Note: the PDK is modified. The flow below ran on ASAP7 with modified .lib files, in which the cells' delays, pin capacitances and power were randomly rescaled. The results are therefore not those of the original ASAP7. The other PDK files (.lef, .gds, wire RC) are unchanged.

**config.mk**
```make
export PLATFORM = asap7
export DESIGN_NAME = io_out_port_flat
export DESIGN_NICKNAME = d
export VERILOG_FILES = /design/src/rtl/io_out_port_if.sv /design/src/rtl/io_out_port.sv /design/src/flat_wrapper.sv
export SDC_FILE = /design/constraint.sdc
export NUM_CORES = 1
export LEC_CHECK = 0
export ABC_AREA = 1
export BUFFER_PORTS_ARGS = -buffer_cell BUFx2_ASAP7_75t_R
export CORE_MARGIN = 2
export CORE_UTILIZATION = 35
export CORNER = TC
export CTS_CLUSTER_SIZE = 8
export DETAILED_ROUTE_END_ITERATION = 10
export PLACE_DENSITY = 0.57
export SETUP_SLACK_MARGIN = 20.0
export SLEW_MARGIN = 20
export SYNTH_ARGS = -nofsm -noshare
export SYNTH_HDL_FRONTEND = slang
export SYNTH_SLANG_ARGS = --single-unit
export TC_NLDM_LIB_FILES = /design/modified/asap7sc7p5t_AO_RVT_TT_nldm_211120.lib /design/modified/asap7sc7p5t_INVBUF_RVT_TT_nldm_220122.lib /design/modified/asap7sc7p5t_OA_RVT_TT_nldm_211120.lib /design/modified/asap7sc7p5t_SIMPLE_RVT_TT_nldm_211120.lib /design/modified/asap7sc7p5t_SEQ_RVT_TT_nldm_220123.lib
```
**constraint.sdc**
```tcl
# times in ps, capacitances in fF
create_clock -name O1_clock -period 290 [get_ports O1_clock]
set_input_delay 29 -clock O1_clock [delete_from_list [all_inputs] [get_ports O1_clock]]
set_output_delay 29 -clock O1_clock [all_outputs]
set_load 1 [all_outputs]
```
**src/rtl/io_out_port_if.sv**
```systemverilog
// Bus-side write strobe, external valid/ready handshake and status flags of io_out_port.
// The slave modport is the port block; the master modport is whoever drives the bus and consumes words.
interface io_out_port_if #(
  parameter int unsigned WIDTH = 16,
  parameter int unsigned DEPTH = 4,
  parameter int unsigned CW    = $clog2(DEPTH + 1)
);
  logic             bus_O1_input_en;
  logic [WIDTH-1:0] bus_O1_input;
  logic [WIDTH-1:0] external_O1_output;
  logic             external_O1_valid;
  logic             external_O1_ready;
  logic             O1_full;
  logic             O1_empty;
  logic [CW-1:0]    O1_count;
  logic             O1_overflow;
  logic             O1_overflow_clr;

  modport slave (
    input  bus_O1_input_en, bus_O1_input, external_O1_ready, O1_overflow_clr,
    output external_O1_output, external_O1_valid, O1_full, O1_empty, O1_count, O1_overflow
  );

  modport master (
    output bus_O1_input_en, bus_O1_input, external_O1_ready, O1_overflow_clr,
    input  external_O1_output, external_O1_valid, O1_full, O1_empty, O1_count, O1_overflow
  );
endinterface

```
**src/rtl/io_out_port.sv**
```systemverilog
// Bus-to-external output port: FIFO of bus writes presented first-word-fall-through
// over valid/ready, with a registered head word and sticky overflow on dropped writes.
module io_out_port #(
  parameter int unsigned WIDTH = 16,
  parameter int unsigned DEPTH = 4
) (
  input  logic            O1_clock,
  input  logic            O1_reset,
  io_out_port_if.slave    io
);
  localparam int unsigned CW = $clog2(DEPTH + 1);
  localparam int unsigned AW = $clog2(DEPTH);

  logic [WIDTH-1:0] mem_q [DEPTH];
  logic [AW-1:0]    wr_ptr_q, rd_ptr_q, rd_nxt;
  logic [CW-1:0]    count_q, count_d;
  logic [WIDTH-1:0] out_q, out_d;
  logic             valid_q;
  logic             ovf_q, ovf_d;
  logic             full, push, pop;

  assign full   = (count_q == CW'(DEPTH));
  assign pop    = valid_q && io.external_O1_ready;
  assign push   = io.bus_O1_input_en && (!full || pop);
  assign rd_nxt = rd_ptr_q + AW'(1);

  always_comb begin
    count_d = count_q;
    if (push && !pop)      count_d = count_q + CW'(1);
    else if (pop && !push) count_d = count_q - CW'(1);
  end

  // Head register is loaded ahead of time with whatever becomes head after this edge,
  // so the output never depends combinationally on ready.
  always_comb begin
    out_d = out_q;
    if (count_q == '0) begin
      if (push) out_d = io.bus_O1_input;
    end else if (pop) begin
      if (count_q == CW'(1)) begin
        if (push) out_d = io.bus_O1_input;
      end else begin
        out_d = mem_q[rd_nxt];
      end
    end
  end

  always_comb begin
    ovf_d = ovf_q;
    if (io.bus_O1_input_en && !push) ovf_d = 1'b1;
    else if (io.O1_overflow_clr)     ovf_d = 1'b0;
  end

  always_ff @(posedge O1_clock) begin
    if (!O1_reset) begin
      wr_ptr_q <= '0;
      rd_ptr_q <= '0;
      count_q  <= '0;
      out_q    <= '0;
      valid_q  <= 1'b0;
      ovf_q    <= 1'b0;
    end else begin
      if (push) begin
        mem_q[wr_ptr_q] <= io.bus_O1_input;
        wr_ptr_q        <= wr_ptr_q + AW'(1);
      end
      if (pop) rd_ptr_q <= rd_nxt;
      count_q <= count_d;
      out_q   <= out_d;
      valid_q <= (count_d != '0);
      ovf_q   <= ovf_d;
    end
  end

  assign io.external_O1_output = out_q;
  assign io.external_O1_valid  = valid_q;
  assign io.O1_full            = full;
  assign io.O1_empty           = (count_q == '0);
  assign io.O1_count           = count_q;
  assign io.O1_overflow        = ovf_q;
endmodule

```
**src/flat_wrapper.sv**
```systemverilog
// flat-port wrapper written by rule: the top's interface ports become plain ports
module io_out_port_flat 
#(
  parameter int unsigned WIDTH = 16,
  parameter int unsigned DEPTH = 4
)
  (O1_clock, O1_reset, io_bus_O1_input_en, io_bus_O1_input, io_external_O1_ready, io_O1_overflow_clr, io_external_O1_output, io_external_O1_valid, io_O1_full, io_O1_empty, io_O1_count, io_O1_overflow);
  io_out_port_if #(.WIDTH(WIDTH), .DEPTH(DEPTH)) io_i ();
  input  logic O1_clock;
  input  logic O1_reset;
  input wire logic [$bits(io_i.bus_O1_input_en)-1:0] io_bus_O1_input_en;
  input wire logic [$bits(io_i.bus_O1_input)-1:0] io_bus_O1_input;
  input wire logic [$bits(io_i.external_O1_ready)-1:0] io_external_O1_ready;
  input wire logic [$bits(io_i.O1_overflow_clr)-1:0] io_O1_overflow_clr;
  output wire logic [$bits(io_i.external_O1_output)-1:0] io_external_O1_output;
  output wire logic [$bits(io_i.external_O1_valid)-1:0] io_external_O1_valid;
  output wire logic [$bits(io_i.O1_full)-1:0] io_O1_full;
  output wire logic [$bits(io_i.O1_empty)-1:0] io_O1_empty;
  output wire logic [$bits(io_i.O1_count)-1:0] io_O1_count;
  output wire logic [$bits(io_i.O1_overflow)-1:0] io_O1_overflow;
  assign io_i.bus_O1_input_en = io_bus_O1_input_en;
  assign io_i.bus_O1_input = io_bus_O1_input;
  assign io_i.external_O1_ready = io_external_O1_ready;
  assign io_i.O1_overflow_clr = io_O1_overflow_clr;
  assign io_external_O1_output = io_i.external_O1_output;
  assign io_external_O1_valid = io_i.external_O1_valid;
  assign io_O1_full = io_i.O1_full;
  assign io_O1_empty = io_i.O1_empty;
  assign io_O1_count = io_i.O1_count;
  assign io_O1_overflow = io_i.O1_overflow;
  io_out_port #(.WIDTH(WIDTH), .DEPTH(DEPTH)) u_core (.O1_clock(O1_clock), .O1_reset(O1_reset), .io(io_i));
endmodule
```
**asap7_excerpts/config.mk**
```make
# From asap7/config.mk (excerpt)
# A value set with ?= is a default, which the design's own settings replace.
export DONT_USE_CELLS          = *x1p*_ASAP7* *xp*_ASAP7*
export DONT_USE_CELLS          += SDF* ICG*
export PLACE_DENSITY ?= 0.60
export MIN_ROUTING_LAYER       ?= M2
export MIN_CLK_ROUTING_LAYER   ?= M4
export MAX_ROUTING_LAYER       ?= M7
```
**asap7_excerpts/tech.lef**
```lef
# From asap7/lef/asap7_tech_1x_201209.lef (excerpt)
LAYER M1
  TYPE ROUTING ;
  DIRECTION VERTICAL ;
  PITCH 0.036 ;
  WIDTH 0.018 ;
END M1
LAYER M2
  TYPE ROUTING ;
  DIRECTION HORIZONTAL ;
  WIDTH 0.018 ;
  PITCH 0.045 0.036 ;
END M2
LAYER M3
  TYPE ROUTING ;
  DIRECTION VERTICAL ;
  PITCH 0.036 ;
  WIDTH 0.018 ;
END M3
LAYER M4
  TYPE ROUTING ;
  DIRECTION HORIZONTAL ;
  PITCH 0.048 ;
  WIDTH 0.024 ;
END M4
LAYER M5
  TYPE ROUTING ;
  DIRECTION VERTICAL ;
  PITCH 0.048 ;
  WIDTH 0.024 ;
END M5
LAYER M6
  TYPE ROUTING ;
  DIRECTION HORIZONTAL ;
  PITCH 0.064 ;
  WIDTH 0.032 ;
END M6
LAYER M7
  TYPE ROUTING ;
  DIRECTION VERTICAL ;
  PITCH 0.064 ;
  WIDTH 0.032 ;
  TYPE ROUTING ;
  DIRECTION VERTICAL ;
END M7
# From asap7/lef/asap7sc7p5t_28_R_1x_220121a.lef (excerpt)
SITE asap7sc7p5t
  CLASS CORE ;
  SIZE 0.054 BY 0.270 ;
END asap7sc7p5t
```
**asap7_excerpts/setRC.tcl**
```tcl
# From asap7/setRC.tcl (excerpt)
# kohm/um and fF/um, for estimates until the routed wires are extracted.
set_layer_rc -layer M2 -resistance 4.62311E-02 -capacitance 1.84542E-01
set_layer_rc -layer M3 -resistance 3.63251E-02 -capacitance 1.53955E-01
set_layer_rc -layer M4 -resistance 2.03083E-02 -capacitance 1.89434E-01
set_layer_rc -layer M5 -resistance 1.93005E-02 -capacitance 1.71593E-01
set_layer_rc -layer M6 -resistance 1.18619E-02 -capacitance 1.76146E-01
set_layer_rc -layer M7 -resistance 1.25311E-02 -capacitance 1.47030E-01
set_wire_rc -signal -resistance 3.23151E-02 -capacitance 1.73323E-01
set_wire_rc -clock -resistance 5.13971E-02 -capacitance 1.44549E-01
```
**asap7_excerpts/modified/cells.lib**
```liberty
/* modified .lib (not the original values) */
/* An excerpt, not the whole library; the values are the modified ones that the flow read. It holds,
   for a selection of cell families, the type with the most instances after synthesis. It also
   covers part of the worst setup path after layout. Some of that path's arcs have their delay
   table, with only the index points near the path's slews and loads. Of an arc's conditions, only
   those that set its delay on the path are kept. Further tables are examples, with their first few
   index points only. Units and nominal conditions, the same in each file, are given once.
   Everything else is left out. */
/* /design/modified/asap7sc7p5t_AO_RVT_TT_nldm_211120.lib (modified) */
library (asap7sc7p5t_AO_RVT_TT_nldm_211120) {
  delay_model : table_lookup;
  capacitive_load_unit (1,ff);
  leakage_power_unit : "1pW";
  time_unit : "1ps";
  voltage_unit : "1V";
  nom_voltage : 0.7;
  lu_table_template (delay_template_7x7_x1) {
    variable_1 : input_net_transition;
    variable_2 : total_output_net_capacitance;
  }
  cell (AO21x1_ASAP7_75t_R) {
    area : 0.08748;
    leakage_power () {
      value : 131.04;
    }
    pin (Y) {
      direction : output;
      function : "(A1 * A2) + (B)";
      timing () {
        related_pin : "A1";
        timing_sense : positive_unate;
        timing_type : combinational;
        cell_rise (delay_template_7x7_x1) {
          index_1 ("5, 10, 20");
          index_2 ("0.72, 1.44");
          values ( \
            "19.6893, 23.5539", \
            "20.9976, 24.8603", \
            "23.4008, 27.2676" \
          );
        }
      }
    }
    pin (A1) {
      direction : input;
      capacitance : 0.528224;
      rise_capacitance : 0.528224;
      fall_capacitance : 0.520105;
    }
    pin (A2) {
      direction : input;
      capacitance : 0.541519;
      rise_capacitance : 0.541519;
      fall_capacitance : 0.541129;
    }
    pin (B) {
      direction : input;
      capacitance : 0.5422;
      rise_capacitance : 0.536284;
      fall_capacitance : 0.5422;
    }
  }
}
/* /design/modified/asap7sc7p5t_INVBUF_RVT_TT_nldm_220122.lib (modified) */
library (asap7sc7p5t_INVBUF_RVT_TT_nldm_211120) {
  lu_table_template (delay_template_7x7_x1) {
    variable_1 : input_net_transition;
    variable_2 : total_output_net_capacitance;
  }
  power_lut_template (power_template_7x7_x1) {
    variable_1 : input_transition_time;
    variable_2 : total_output_net_capacitance;
  }
  cell (BUFx2_ASAP7_75t_R) {
    area : 0.0729;
    leakage_power () {
      value : 99.591;
    }
    pin (Y) {
      direction : output;
      function : "A";
    }
    pin (A) {
      direction : input;
      capacitance : 0.667849;
      rise_capacitance : 0.667849;
      fall_capacitance : 0.667787;
    }
  }
  cell (BUFx3_ASAP7_75t_R) {
    area : 0.08748;
    pin (Y) {
      direction : output;
      function : "A";
      timing () {
        related_pin : "A";
        timing_sense : positive_unate;
        timing_type : combinational;
        cell_rise (delay_template_7x7_x1) {
          index_1 ("5, 10, 20, 40");
          index_2 ("2.88, 5.76");
          values ( \
            "15.0815, 18.6697", \
            "16.5776, 20.1635", \
            "19.355, 22.9168", \
            "23.8586, 27.4801" \
          );
        }
      }
    }
    pin (A) {
      direction : input;
      capacitance : 0.786987;
      rise_capacitance : 0.786987;
      fall_capacitance : 0.786957;
    }
  }
  cell (INVx1_ASAP7_75t_R) {
    area : 0.04374;
    leakage_power () {
      value : 34.2764;
    }
    pin (Y) {
      direction : output;
      function : "!A";
      internal_power () {
        related_pin : "A";
        rise_power (power_template_7x7_x1) {
          index_1 ("5, 10");
          index_2 ("0.72, 1.44");
          values ( \
            "0.150754, 0.154699", \
            "0.144134, 0.147855" \
          );
        }
      }
    }
    pin (A) {
      direction : input;
      capacitance : 0.700519;
      rise_capacitance : 0.700519;
      fall_capacitance : 0.700201;
    }
  }
  cell (INVx4_ASAP7_75t_R) {
    area : 0.08748;
    pin (Y) {
      direction : output;
      function : "!A";
      timing () {
        related_pin : "A";
        timing_sense : negative_unate;
        timing_type : combinational;
        cell_rise (delay_template_7x7_x1) {
          index_1 ("10, 20, 40, 80");
          index_2 ("2.88, 5.76, 11.52, 23.04");
          values ( \
            "9.20863, 12.4329, 18.7535, 31.4629", \
            "12.2558, 16.4446, 23.0587, 35.7507", \
            "16.4605, 22.2272, 30.8315, 44.0967", \
            "22.1462, 30.0496, 42.0592, 59.4639" \
          );
        }
      }
    }
    pin (A) {
      direction : input;
      capacitance : 2.64019;
      rise_capacitance : 2.63979;
      fall_capacitance : 2.64019;
    }
  }
}
/* /design/modified/asap7sc7p5t_OA_RVT_TT_nldm_211120.lib (modified) */
library (asap7sc7p5t_OA_RVT_TT_nldm_211120) {
  lu_table_template (delay_template_7x7_x1) {
    variable_1 : input_net_transition;
    variable_2 : total_output_net_capacitance;
  }
  power_lut_template (power_template_7x7_x1) {
    variable_1 : input_transition_time;
    variable_2 : total_output_net_capacitance;
  }
  cell (OA21x2_ASAP7_75t_R) {
    area : 0.10206;
    pin (Y) {
      direction : output;
      function : "(A1 * B) + (A2 * B)";
      timing () {
        related_pin : "A1";
        timing_sense : positive_unate;
        timing_type : combinational;
        cell_rise (delay_template_7x7_x1) {
          index_1 ("20, 40, 80");
          index_2 ("1.44, 2.88");
          values ( \
            "20.4237, 23.2831", \
            "24.8224, 27.7436", \
            "30.8825, 33.8823" \
          );
        }
      }
    }
    pin (A1) {
      direction : input;
      capacitance : 0.54359;
      rise_capacitance : 0.536202;
      fall_capacitance : 0.54359;
    }
    pin (A2) {
      direction : input;
      capacitance : 0.573193;
      rise_capacitance : 0.572246;
      fall_capacitance : 0.573193;
    }
    pin (B) {
      direction : input;
      capacitance : 0.561201;
      rise_capacitance : 0.561201;
      fall_capacitance : 0.553809;
    }
  }
  cell (OAI21x1_ASAP7_75t_R) {
    area : 0.11664;
    leakage_power () {
      value : 103.663;
    }
    pin (Y) {
      direction : output;
      function : "(!A1 * !A2) + (!B)";
      timing () {
        related_pin : "B";
        timing_sense : negative_unate;
        timing_type : combinational;
        when : "(!A1 * A2)";
        cell_fall (delay_template_7x7_x1) {
          index_1 ("10, 20");
          index_2 ("2.88, 5.76, 11.52");
          values ( \
            "12.7204, 19.295, 32.2016", \
            "15.3047, 21.7768, 34.8269" \
          );
        }
      }
      internal_power () {
        related_pin : "B";
        when : "(!A1 * A2)";
        rise_power (power_template_7x7_x1) {
          index_1 ("5, 10");
          index_2 ("0.72, 1.44");
          values ( \
            "0.384218, 0.388345", \
            "0.373027, 0.3805" \
          );
        }
      }
    }
    pin (A1) {
      direction : input;
      capacitance : 1.09015;
      rise_capacitance : 1.09015;
      fall_capacitance : 1.07511;
    }
    pin (A2) {
      direction : input;
      capacitance : 0.933447;
      rise_capacitance : 0.933447;
      fall_capacitance : 0.933374;
    }
    pin (B) {
      direction : input;
      capacitance : 1.22568;
      rise_capacitance : 1.22358;
      fall_capacitance : 1.22568;
    }
  }
}
/* /design/modified/asap7sc7p5t_SIMPLE_RVT_TT_nldm_211120.lib (modified) */
library (asap7sc7p5t_SIMPLE_RVT_TT_nldm_211120) {
  lu_table_template (delay_template_7x7_x1) {
    variable_1 : input_net_transition;
    variable_2 : total_output_net_capacitance;
  }
  cell (AND2x2_ASAP7_75t_R) {
    area : 0.08748;
    leakage_power () {
      value : 142.297;
    }
    pin (Y) {
      direction : output;
      function : "(A * B)";
      timing () {
        related_pin : "A";
        timing_sense : positive_unate;
        timing_type : combinational;
        cell_rise (delay_template_7x7_x1) {
          index_1 ("5, 10, 20");
          index_2 ("1.44, 2.88");
          values ( \
            "17.4632, 20.6834", \
            "18.5518, 21.7623", \
            "20.6265, 23.8314" \
          );
        }
      }
    }
    pin (A) {
      direction : input;
      capacitance : 0.570325;
      rise_capacitance : 0.570325;
      fall_capacitance : 0.554722;
    }
    pin (B) {
      direction : input;
      capacitance : 0.62106;
      rise_capacitance : 0.620709;
      fall_capacitance : 0.62106;
    }
  }
  cell (NAND2x1_ASAP7_75t_R) {
    area : 0.08748;
    leakage_power () {
      value : 85.7614;
    }
    pin (Y) {
      direction : output;
      function : "(!A) + (!B)";
      timing () {
        related_pin : "A";
        timing_sense : negative_unate;
        timing_type : combinational;
        cell_rise (delay_template_7x7_x1) {
          index_1 ("5, 10");
          index_2 ("0.72, 1.44");
          values ( \
            "12.6601, 16.2764", \
            "14.7528, 18.4879" \
          );
        }
      }
    }
    pin (A) {
      direction : input;
      capacitance : 1.12881;
      rise_capacitance : 1.12881;
      fall_capacitance : 1.08753;
    }
    pin (B) {
      direction : input;
      capacitance : 1.12898;
      rise_capacitance : 1.12728;
      fall_capacitance : 1.12898;
    }
  }
  cell (NOR2x1_ASAP7_75t_R) {
    area : 0.08748;
    leakage_power () {
      value : 48.4171;
    }
    pin (Y) {
      direction : output;
      function : "(!A * !B)";
      timing () {
        related_pin : "A";
        timing_sense : negative_unate;
        timing_type : combinational;
        cell_rise (delay_template_7x7_x1) {
          index_1 ("5, 10");
          index_2 ("0.72, 1.44, 2.88");
          values ( \
            "13.7693, 17.9317, 26.1318", \
            "16, 20.1953, 28.438" \
          );
        }
      }
    }
    pin (A) {
      direction : input;
      capacitance : 1.12152;
      rise_capacitance : 1.07939;
      fall_capacitance : 1.12152;
    }
    pin (B) {
      direction : input;
      capacitance : 1.13924;
      rise_capacitance : 1.13924;
      fall_capacitance : 1.13648;
    }
  }
  cell (OR3x1_ASAP7_75t_R) {
    area : 0.08748;
    leakage_power () {
      value : 81.0049;
    }
    pin (Y) {
      direction : output;
      function : "(A) + (B) + (C)";
      timing () {
        related_pin : "A";
        timing_sense : positive_unate;
        timing_type : combinational;
        cell_rise (delay_template_7x7_x1) {
          index_1 ("10, 20");
          index_2 ("0.72, 1.44");
          values ( \
            "17.5271, 21.1008", \
            "20.8908, 24.4732" \
          );
        }
      }
    }
    pin (A) {
      direction : input;
      capacitance : 0.65066;
      rise_capacitance : 0.65066;
      fall_capacitance : 0.648353;
    }
    pin (B) {
      direction : input;
      capacitance : 0.608368;
      rise_capacitance : 0.595917;
      fall_capacitance : 0.608368;
    }
    pin (C) {
      direction : input;
      capacitance : 0.608683;
      rise_capacitance : 0.59507;
      fall_capacitance : 0.608683;
    }
  }
  cell (XOR2x2_ASAP7_75t_R) {
    area : 0.16038;
    leakage_power () {
      value : 150.756;
    }
    pin (Y) {
      direction : output;
      function : "(A * !B) + (!A * B)";
      timing () {
        related_pin : "A";
        timing_sense : positive_unate;
        timing_type : combinational;
        when : "!B";
        cell_rise (delay_template_7x7_x1) {
          index_1 ("5, 10, 20");
          index_2 ("1.44, 2.88, 5.76");
          values ( \
            "19.2618, 22.5285, 28.1271", \
            "20.2705, 23.5349, 29.1334", \
            "22.1408, 25.39, 30.969" \
          );
        }
      }
    }
    pin (A) {
      direction : input;
      capacitance : 1.105;
      rise_capacitance : 1.00698;
      fall_capacitance : 1.105;
    }
    pin (B) {
      direction : input;
      capacitance : 1.16644;
      rise_capacitance : 1.16644;
      fall_capacitance : 1.1572;
    }
  }
}
/* /design/modified/asap7sc7p5t_SEQ_RVT_TT_nldm_220123.lib (modified) */
library (asap7sc7p5t_SEQ_RVT_TT_nldm_220123) {
  lu_table_template (delay_template_7x7) {
    variable_1 : input_net_transition;
    variable_2 : total_output_net_capacitance;
  }
  power_lut_template (passive_power_template_7x1) {
    variable_1 : input_transition_time;
  }
  cell (DFFHQNx1_ASAP7_75t_R) {
    area : 0.2916;
    leakage_power () {
      value : 236.629;
    }
    pin (QN) {
      direction : output;
      function : "IQN";
    }
    pin (CLK) {
      direction : input;
      capacitance : 0.66463;
      rise_capacitance : 0.664254;
      fall_capacitance : 0.66463;
      internal_power () {
        when : "(!D * !QN)";
        fall_power (passive_power_template_7x1) {
          index_1 ("5, 10, 20");
          values ( \
            "0.745988, 0.741527, 0.733858" \
          );
        }
      }
    }
    pin (D) {
      direction : input;
      capacitance : 0.782351;
      rise_capacitance : 0.782351;
      fall_capacitance : 0.777988;
    }
    ff (IQN,IQNN) {
      clocked_on : "CLK";
      next_state : "!D";
    }
  }
  cell (DFFHQNx2_ASAP7_75t_R) {
    area : 0.30618;
    pin (QN) {
      direction : output;
      function : "IQN";
      timing () {
        related_pin : "CLK";
        timing_sense : non_unate;
        timing_type : rising_edge;
        cell_fall (delay_template_7x7) {
          index_1 ("20, 40");
          index_2 ("2.88, 5.76");
          values ( \
            "92.5504, 105.325", \
            "100.246, 113.026" \
          );
        }
      }
    }
    pin (CLK) {
      direction : input;
      capacitance : 0.664803;
      rise_capacitance : 0.664803;
      fall_capacitance : 0.664322;
    }
    pin (D) {
      direction : input;
      capacitance : 0.782641;
      rise_capacitance : 0.782641;
      fall_capacitance : 0.778224;
    }
    ff (IQN,IQNN) {
      clocked_on : "CLK";
      next_state : "!D";
    }
  }
}
```
# results with the modified .lib
# Yosys cells after proc, flatten, opt, wreduce, memory -nomap -nowiden
# Memories as Yosys holds them, arrays and structs flattened.
# Cells that the tools add are included.
[classes] n_addsub=4 mux=11 n_reduce_logical=13 eq_ne=2
[op_table] op="$mux 16" count=4
[op_table] op="$mux 3" count=2
[op_table] op="$logic_and 1x1->1" count=5
[op_table] op="$mux 1" count=5
[op_table] op="$add 2x1->2 const B" count=2
[op_table] op="$reduce_bool 2->1" count=2
[op_table] op="$add 3x1->3 const B" count=1
[op_table] op="$eq 3x1->1 const B" count=1
[op_table] op="$eq 3x3->1 const B" count=1
[op_table] op="$logic_not 1->1" count=3
[op_table] op="$logic_not 3->1" count=1
[op_table] op="$reduce_bool 3->1" count=1
[op_table] op="$sub 3x1->3 const B" count=1
[op_table] op="$logic_or 1x1->1" count=1
[word_totals] memories=1 output_inout_bits=23 mem_bits_rw=64 ff_bits=25 elab_cells=37
[memory_table] memory="u_core.mem_q" depth=4 width=16 rd=1 rd_ports_with_merged_regs=0 write_ports=1 line="io_out_port.sv:14" text="logic [WIDTH-1:0] mem_q [DEPTH];"

# Logic depth before layout (Yosys ltp)
[logic_depth] word_depth=9 ltp_mapped=9 ltp_nobuf=8

# Least setup slack after synthesis
# OpenSTA, ideal clock, no wires.
[synth_path] path_kind="reg-to-reg" from="register u_core.wr_ptr_q[0]" to="memory u_core.mem_q[0][6]" synth_period_minus_slack_ps=315.5 arrival_ps=286.8 stages_incl_launch_ff=6 path_slack_ps=-25.5 cell_sequence="DFFHQNx1 > INVx1 > OR3x2 > BUFx2 > OR3x1 > OAI21x1"
[synth_rtl] item="start: declaration" line="io_out_port.sv:15" text="logic [AW-1:0] wr_ptr_q, rd_ptr_q, rd_nxt;"
[synth_rtl] item="start signal: assignment" line="io_out_port.sv:65" text="wr_ptr_q <= wr_ptr_q + AW'(1);"
[synth_rtl] item="end: declaration" line="io_out_port.sv:14"
# No word-level cell before the write port.

# Worst setup path after layout
[layout_path] from="register u_core.count_q[2], in the netlist u_core.io.O1_count[2]" to="register u_core.out_q[13], in the netlist u_core.io.external_O1_output[13]"
[layout_between] elab_chain_cells=8
[layout_lines] item="start: declaration" line="io_out_port.sv:16" text="logic [CW-1:0] count_q, count_d;"
[layout_lines] item="start signal: assignment" line="io_out_port.sv:68" text="count_q <= count_d;"
[layout_lines] item="$eq 3x3->1" line="io_out_port.sv:22" text="assign full = (count_q == CW'(DEPTH));"
[layout_lines] item="$logic_not 1->1" line="io_out_port.sv:24" text="assign push = io.bus_O1_input_en && (!full || pop);"
[layout_lines] item="$logic_or 1x1->1" line="io_out_port.sv:24"
[layout_lines] item="$logic_and 1x1->1" line="io_out_port.sv:24"
[layout_lines] item="$mux 16"
[layout_lines] item="$mux 16" line="io_out_port.sv:40" text="if (count_q == CW'(1)) begin"
[layout_lines] item="$mux 16" line="io_out_port.sv:39" text="end else if (pop) begin"
[layout_lines] item="$mux 16" line="io_out_port.sv:37" text="if (count_q == '0) begin"
[layout_lines] item="end signal: assignment" line="io_out_port.sv:69" text="out_q <= out_d;"
[layout_lines] item="end: declaration" line="io_out_port.sv:17" text="logic [WIDTH-1:0] out_q, out_d;"
# Several ways; a longest one is shown, not always the timed one. The select of a mux whose other input is x is not followed.
# A chain may end at the register's enable or synchronous reset.

# The excerpt's cells in the synthesized netlist
[synth_cell_usage] lib_cell="OAI21x1" count=155 area_um2=18.079
[synth_cell_usage] lib_cell="INVx1" count=98 area_um2=4.287
[synth_cell_usage] lib_cell="DFFHQNx1" count=89 area_um2=25.952
[synth_cell_usage] lib_cell="OA21x2" count=37 area_um2=3.776
[synth_cell_usage] lib_cell="NAND2x1" count=27 area_um2=2.362
[synth_cell_usage] lib_cell="BUFx2" count=26 area_um2=1.895
[synth_cell_usage] lib_cell="OR3x1" count=20 area_um2=1.750
[synth_cell_usage] lib_cell="AO21x1" count=12 area_um2=1.050
[synth_cell_usage] lib_cell="AND2x2" count=10 area_um2=0.875
[synth_cell_usage] lib_cell="NOR2x1" count=6 area_um2=0.525
[synth_cell_usage] lib_cell="XOR2x2" count=5 area_um2=0.802
[synth_cell_usage] lib_cell="BUFx3" count=4 area_um2=0.350
[synth_cell_usage] lib_cell="INVx4" count=1 area_um2=0.087
[synth_cell_usage] lib_cell="other types (16)" count=47 area_um2=6.138
[synth_cell_usage] lib_cell="all cells" count=537 area_um2=67.928

# Cell delays on the worst setup path of the routed design
# With extracted wires. A load is pins plus wire; the timer also models wire resistance, so a delay can differ from the table's value at that load.
[layout_path_start] path_kind="reg-to-reg" launch_clock_arrival_ps=58.3
[layout_arcs] lib_cell="DFFHQNx2" arc="CLK to QN" edges="rise to fall" input_wire_delay_ps=0.0 input_slew_ps=26.1 fanout=2 load_cap_fF=3.52 cell_delay_ps=97.6 out_arrival_ps=155.9
[layout_arcs] lib_cell="INVx4" arc="A to Y" edges="fall to rise" input_wire_delay_ps=0.2 input_slew_ps=44.9 fanout=2 load_cap_fF=3.04 cell_delay_ps=17.4 out_arrival_ps=173.6
[layout_arcs] lib_cell="BUFx3" arc="A to Y" edges="rise to rise" input_wire_delay_ps=0.2 input_slew_ps=19.7 fanout=4 load_cap_fF=4.06 cell_delay_ps=20.6 out_arrival_ps=194.4
[layout_arcs] lib_cell="OR3x1" arc="A to Y" edges="rise to rise" input_wire_delay_ps=0.3 input_slew_ps=14.1 fanout=1 load_cap_fF=1.25 cell_delay_ps=21.5 out_arrival_ps=216.2
[layout_arcs] lib_cell="OAI21x1" arc="B to Y" edges="rise to fall" input_wire_delay_ps=0.0 input_slew_ps=17.2 fanout=2 load_cap_fF=5.38 cell_delay_ps=19.4 out_arrival_ps=235.6
[layout_arcs] lib_cell="INVx4" arc="A to Y" edges="fall to rise" input_wire_delay_ps=1.8 input_slew_ps=32.8 fanout=19 load_cap_fF=16.72 cell_delay_ps=31.6 out_arrival_ps=269.0
[layout_arcs] lib_cell="OA21x2" arc="A1 to Y" edges="rise to rise" input_wire_delay_ps=6.1 input_slew_ps=53.7 fanout=1 load_cap_fF=0.68 cell_delay_ps=25.3 out_arrival_ps=300.5
[layout_arcs] lib_cell="OA21x2" arc="B to Y" edges="rise to rise" input_wire_delay_ps=0.1 input_slew_ps=7.9 fanout=1 load_cap_fF=0.93 cell_delay_ps=16.7 out_arrival_ps=317.3
[layout_path_end] arrival_ps=317.3 required_ps=335.2 path_slack_ps=17.9

# results with the modified .lib
==> impl_metrics.ini <==
[worst_setup_path]
critPathRequiredTime_ps = 335
r2r_end = u_core.io.external_O1_output[13]
max_stage_delay_ps = 98
cp_slowest_cell = DFFHQNx2
cp_max_fo = 19
worstSetupPathType = flop to flop
rr_worst_depth = 7
worstSetupPathDepth = 7
startpoint_type = flop
r2r_slack_ps = 18
path_buf_inv = 3
worst_setup_path_end_kind = flop
crit_chain = INVx4 > BUFx3 > OR3x1 > OAI21x1 > INVx4 > OA21x2 > OA21x2
cpLargestDelayFamily = flip-flops
r2r-start = u_core.io.O1_count[2]
arrival_ps = 317

[global_routing]
grt_pass1_wl_mm = 2.338
grt_overflow = 0
grtUsageTotal_pct = 5.684
grt_pass1_vias = 4451
grt_max_degree = 33

[synthesis]
synthCells = 537
synth_top_cell_by_area = DFFHQNx1
synth.avg_cell_area_um2 = 0.1265
ys.flop_type = DFFHQNx1
synth_top_area_share_pct = 38.21
ys_seq_area_share_pct = 38.21
syn_area_um2 = 67.93
async_reset_ff_share_pct = 0
synthesis.nets = 558
ys_ff_latch = 89
synth_area_leaders = DFFHQNx1 38%, OAI21x1 27%, INVx1 6.3%, OA21x2 5.6%, NAND2x1 3.5%
synth_cell_types = 29
ys_warn_count = 1

[die]
dieArea_um2 = 321.5
rows = 51
fp.dieH_um = 17.93
die_w_um = 17.93
io_pins = 44
start_util_pct = 35.55
core-area_um2 = 191.1

[finish]
final_cell_count_no_fill = 722
final_nets = 637
area_growth_pct = 15.20
fill_cells = 951
final_cell_mix = 155 x OAI21x1, 98 x INVx1, 85 x DFFHQNx1
drive_above_1_share_pct = 31.45
antenna_cells = 0
layout_commonest_cell = OAI21x1

[timing]
finalSetupViolCount = 0
hold_viol = 0
tns_ps = 0
fin_worst_skew_ps = 4.668
timing.final.crit_share_pct = 93.83
worst_pin_slew_ps = 84.27
timing.slew.headroom_pct = 73.66
max_freq_ghz = 3.675
rsz0062_at_grt = true
setup_ws_ps = 17.90
period_minus_slack_ps = 272.1
drv_slew = 0

[status]
status = completed

[clocking]
htreeDepth = 3
numCtsBuffers = 9
clk_latency_ps = 59
clockBufferDepth = 2
clock-sinks = 89
cts-root-buf = BUFx4
cts_tree = done
clkTransAtPathRegs_ps = 28

[routing]
drc = 0
drt-total-wl_mm = 1.460
antenna_left = 0
drt_iter0_markers = 99
dr.pass1.iters = 4
wire_per_inst_um = 2.022
via_per_inst = 6.596
vias = 4762

[worst_hold_path]
holdPathStages = 4
holdCritStartpoint = io_bus_O1_input[11]
hp-class = input pin to flop
holdPathEnd = u_core.mem_q[3][11]

[place]
dp.cells = 681
pre_cts_slack_ps = 10.84
hpwl_mm = 1.078
io_buffers = 43
gp_congestion = 0.5350

[power]
internal-power_mw = 1.106
power_mw = 1.702
comb_power_share_pct = 41.1
clkPwrFrac_pct = 12.6
ir_drop_mv = 4.370
sw_frac_of_total_pct = 35.02
p_per_area_nw_per_um2 = 21750
seq_power_share_pct = 46.3
p_leak_nw = 56.79
power.net_switching_uw = 596.0

[job]
maxCapViolCount = 0
-- metal layers --
metal	track usage [%]	wire length, µm	up-vias
M1	-	-	1917
M2	13.29	614	2605
M3	11.13	697	204
M4	1.211	99	36
M5	1.981	49	0
M6	0	0	0
M7	0	0	-
-- final cells by class --
class                   instances  area [µm²]  share of cell area [%]
inverters                     103       4.666                   5.962
clock inverters                 6      0.3937                  0.5031
well taps                     102       2.974                   3.801
repair buffers                101       8.748                   11.18
flip-flops and latches         89       26.01                   33.24
multi-input cells             312       34.54                   44.14
clock buffers                   9      0.9185                   1.174
-- state kept, by name, indices dropped and copies added, names as in the netlist --
register and flops:
u_core.rd_ptr_q 2, u_core.io.O1_overflow 1, u_core.wr_ptr_q 2, u_core.io.external_O1_output 16
u_core.io.external_O1_valid 1, u_core.io.O1_count 3, u_core.mem_q 64
-- cell usage after synthesis (3+ instances only) --
master / instances
AOI21x1: 4
OA21x2: 37
AND2x2: 10
BUFx2: 26
OR3x1: 20
INVx1: 98
AND3x1: 4
AOI22x1: 3
NOR2x1: 6
XOR2x2: 5
AO21x1: 12
OAI21x1: 155
DFFHQNx1: 89
BUFx3: 4
NAND2x1: 27
NAND2x2: 3
AO22x1: 9
OA22x2: 10
-- per-stage QoR --
| stage | instance area, µm² | utilization [%] | hold slack, ps |
|---|---|---|---|
| 6_report | 78.25 | 40.95 | 5.507 |
| 5_1_grt | 78.25 | 40.95 | 5.373 |
| 4_1_cts | 77.93 | 40.78 | 0.1217 |
| 3_5_place_dp | 74.75 | 39.12 | 56.35 |
| 3_3_place_gp | 74.75 | 39.12 | 55.83 |
| 2_1_floorplan | 68.28 | - | 37.24 |
-- worst register-to-register path: cells and delay by family (launching register included) --
| family | cells | stage delay (ps) |
|---|---|---|
| AOI/OAI and AO/OA | 3 | 68 |
| buffers and inverters | 3 | 72 |
| DFF | 1 | 98 |
| and+or+nand+nor | 1 | 22 |
-- how the worst max path moves through the flow --
stage / from / end / slack (ps)
2_1_floorplan: u_core.io.O1_count[1] / u_core.mem_q[1][1] / -12
3_3_place_gp: u_core.io.O1_count[0] / u_core.mem_q[2][12] / 14
3_5_place_dp: u_core.io.O1_count[0] / u_core.mem_q[2][7] / 11
4_1_cts: u_core.io.O1_count[2] / u_core.io.external_O1_output[10] / 19
5_1_grt: u_core.io.O1_count[1] / u_core.io.external_O1_output[10] / 10
6_report: u_core.io.O1_count[2] / u_core.io.external_O1_output[13] / 18
-- power by group through the flow --
stage | combinational, mW | clock [mW] | sequential, mW
finish | 0.700 | 0.214 | 0.788
global route | 0.740 | 0.228 | 0.794
CTS | 0.700 | 0.217 | 0.788
detailed placement | 0.690 | 0 | 0.812
global placement | 0.684 | 0 | 0.810
floorplan | 0.571 | 0 | 0.811
-- logic make-up after synthesis --
family / synth area share (%)
flip-flops: 38.21
AND/OR/NAND/NOR: 10.30
XOR/XNOR: 1.181
buffers and inverters: 10.95
AO/OA/AOI/OAI: 39.36
-- what timing repair did --
action / 4_1_cts / 5_1_grt
resized for setup: 2 / 3
setup buffers: 4 / 2
cloned: 1 / 0
endpoints found under the hold margin: 51 / 1
setup endpoints to repair: 62 / 70
hold buffers: 18 / 1
Power figures use the tool's default switching activity.
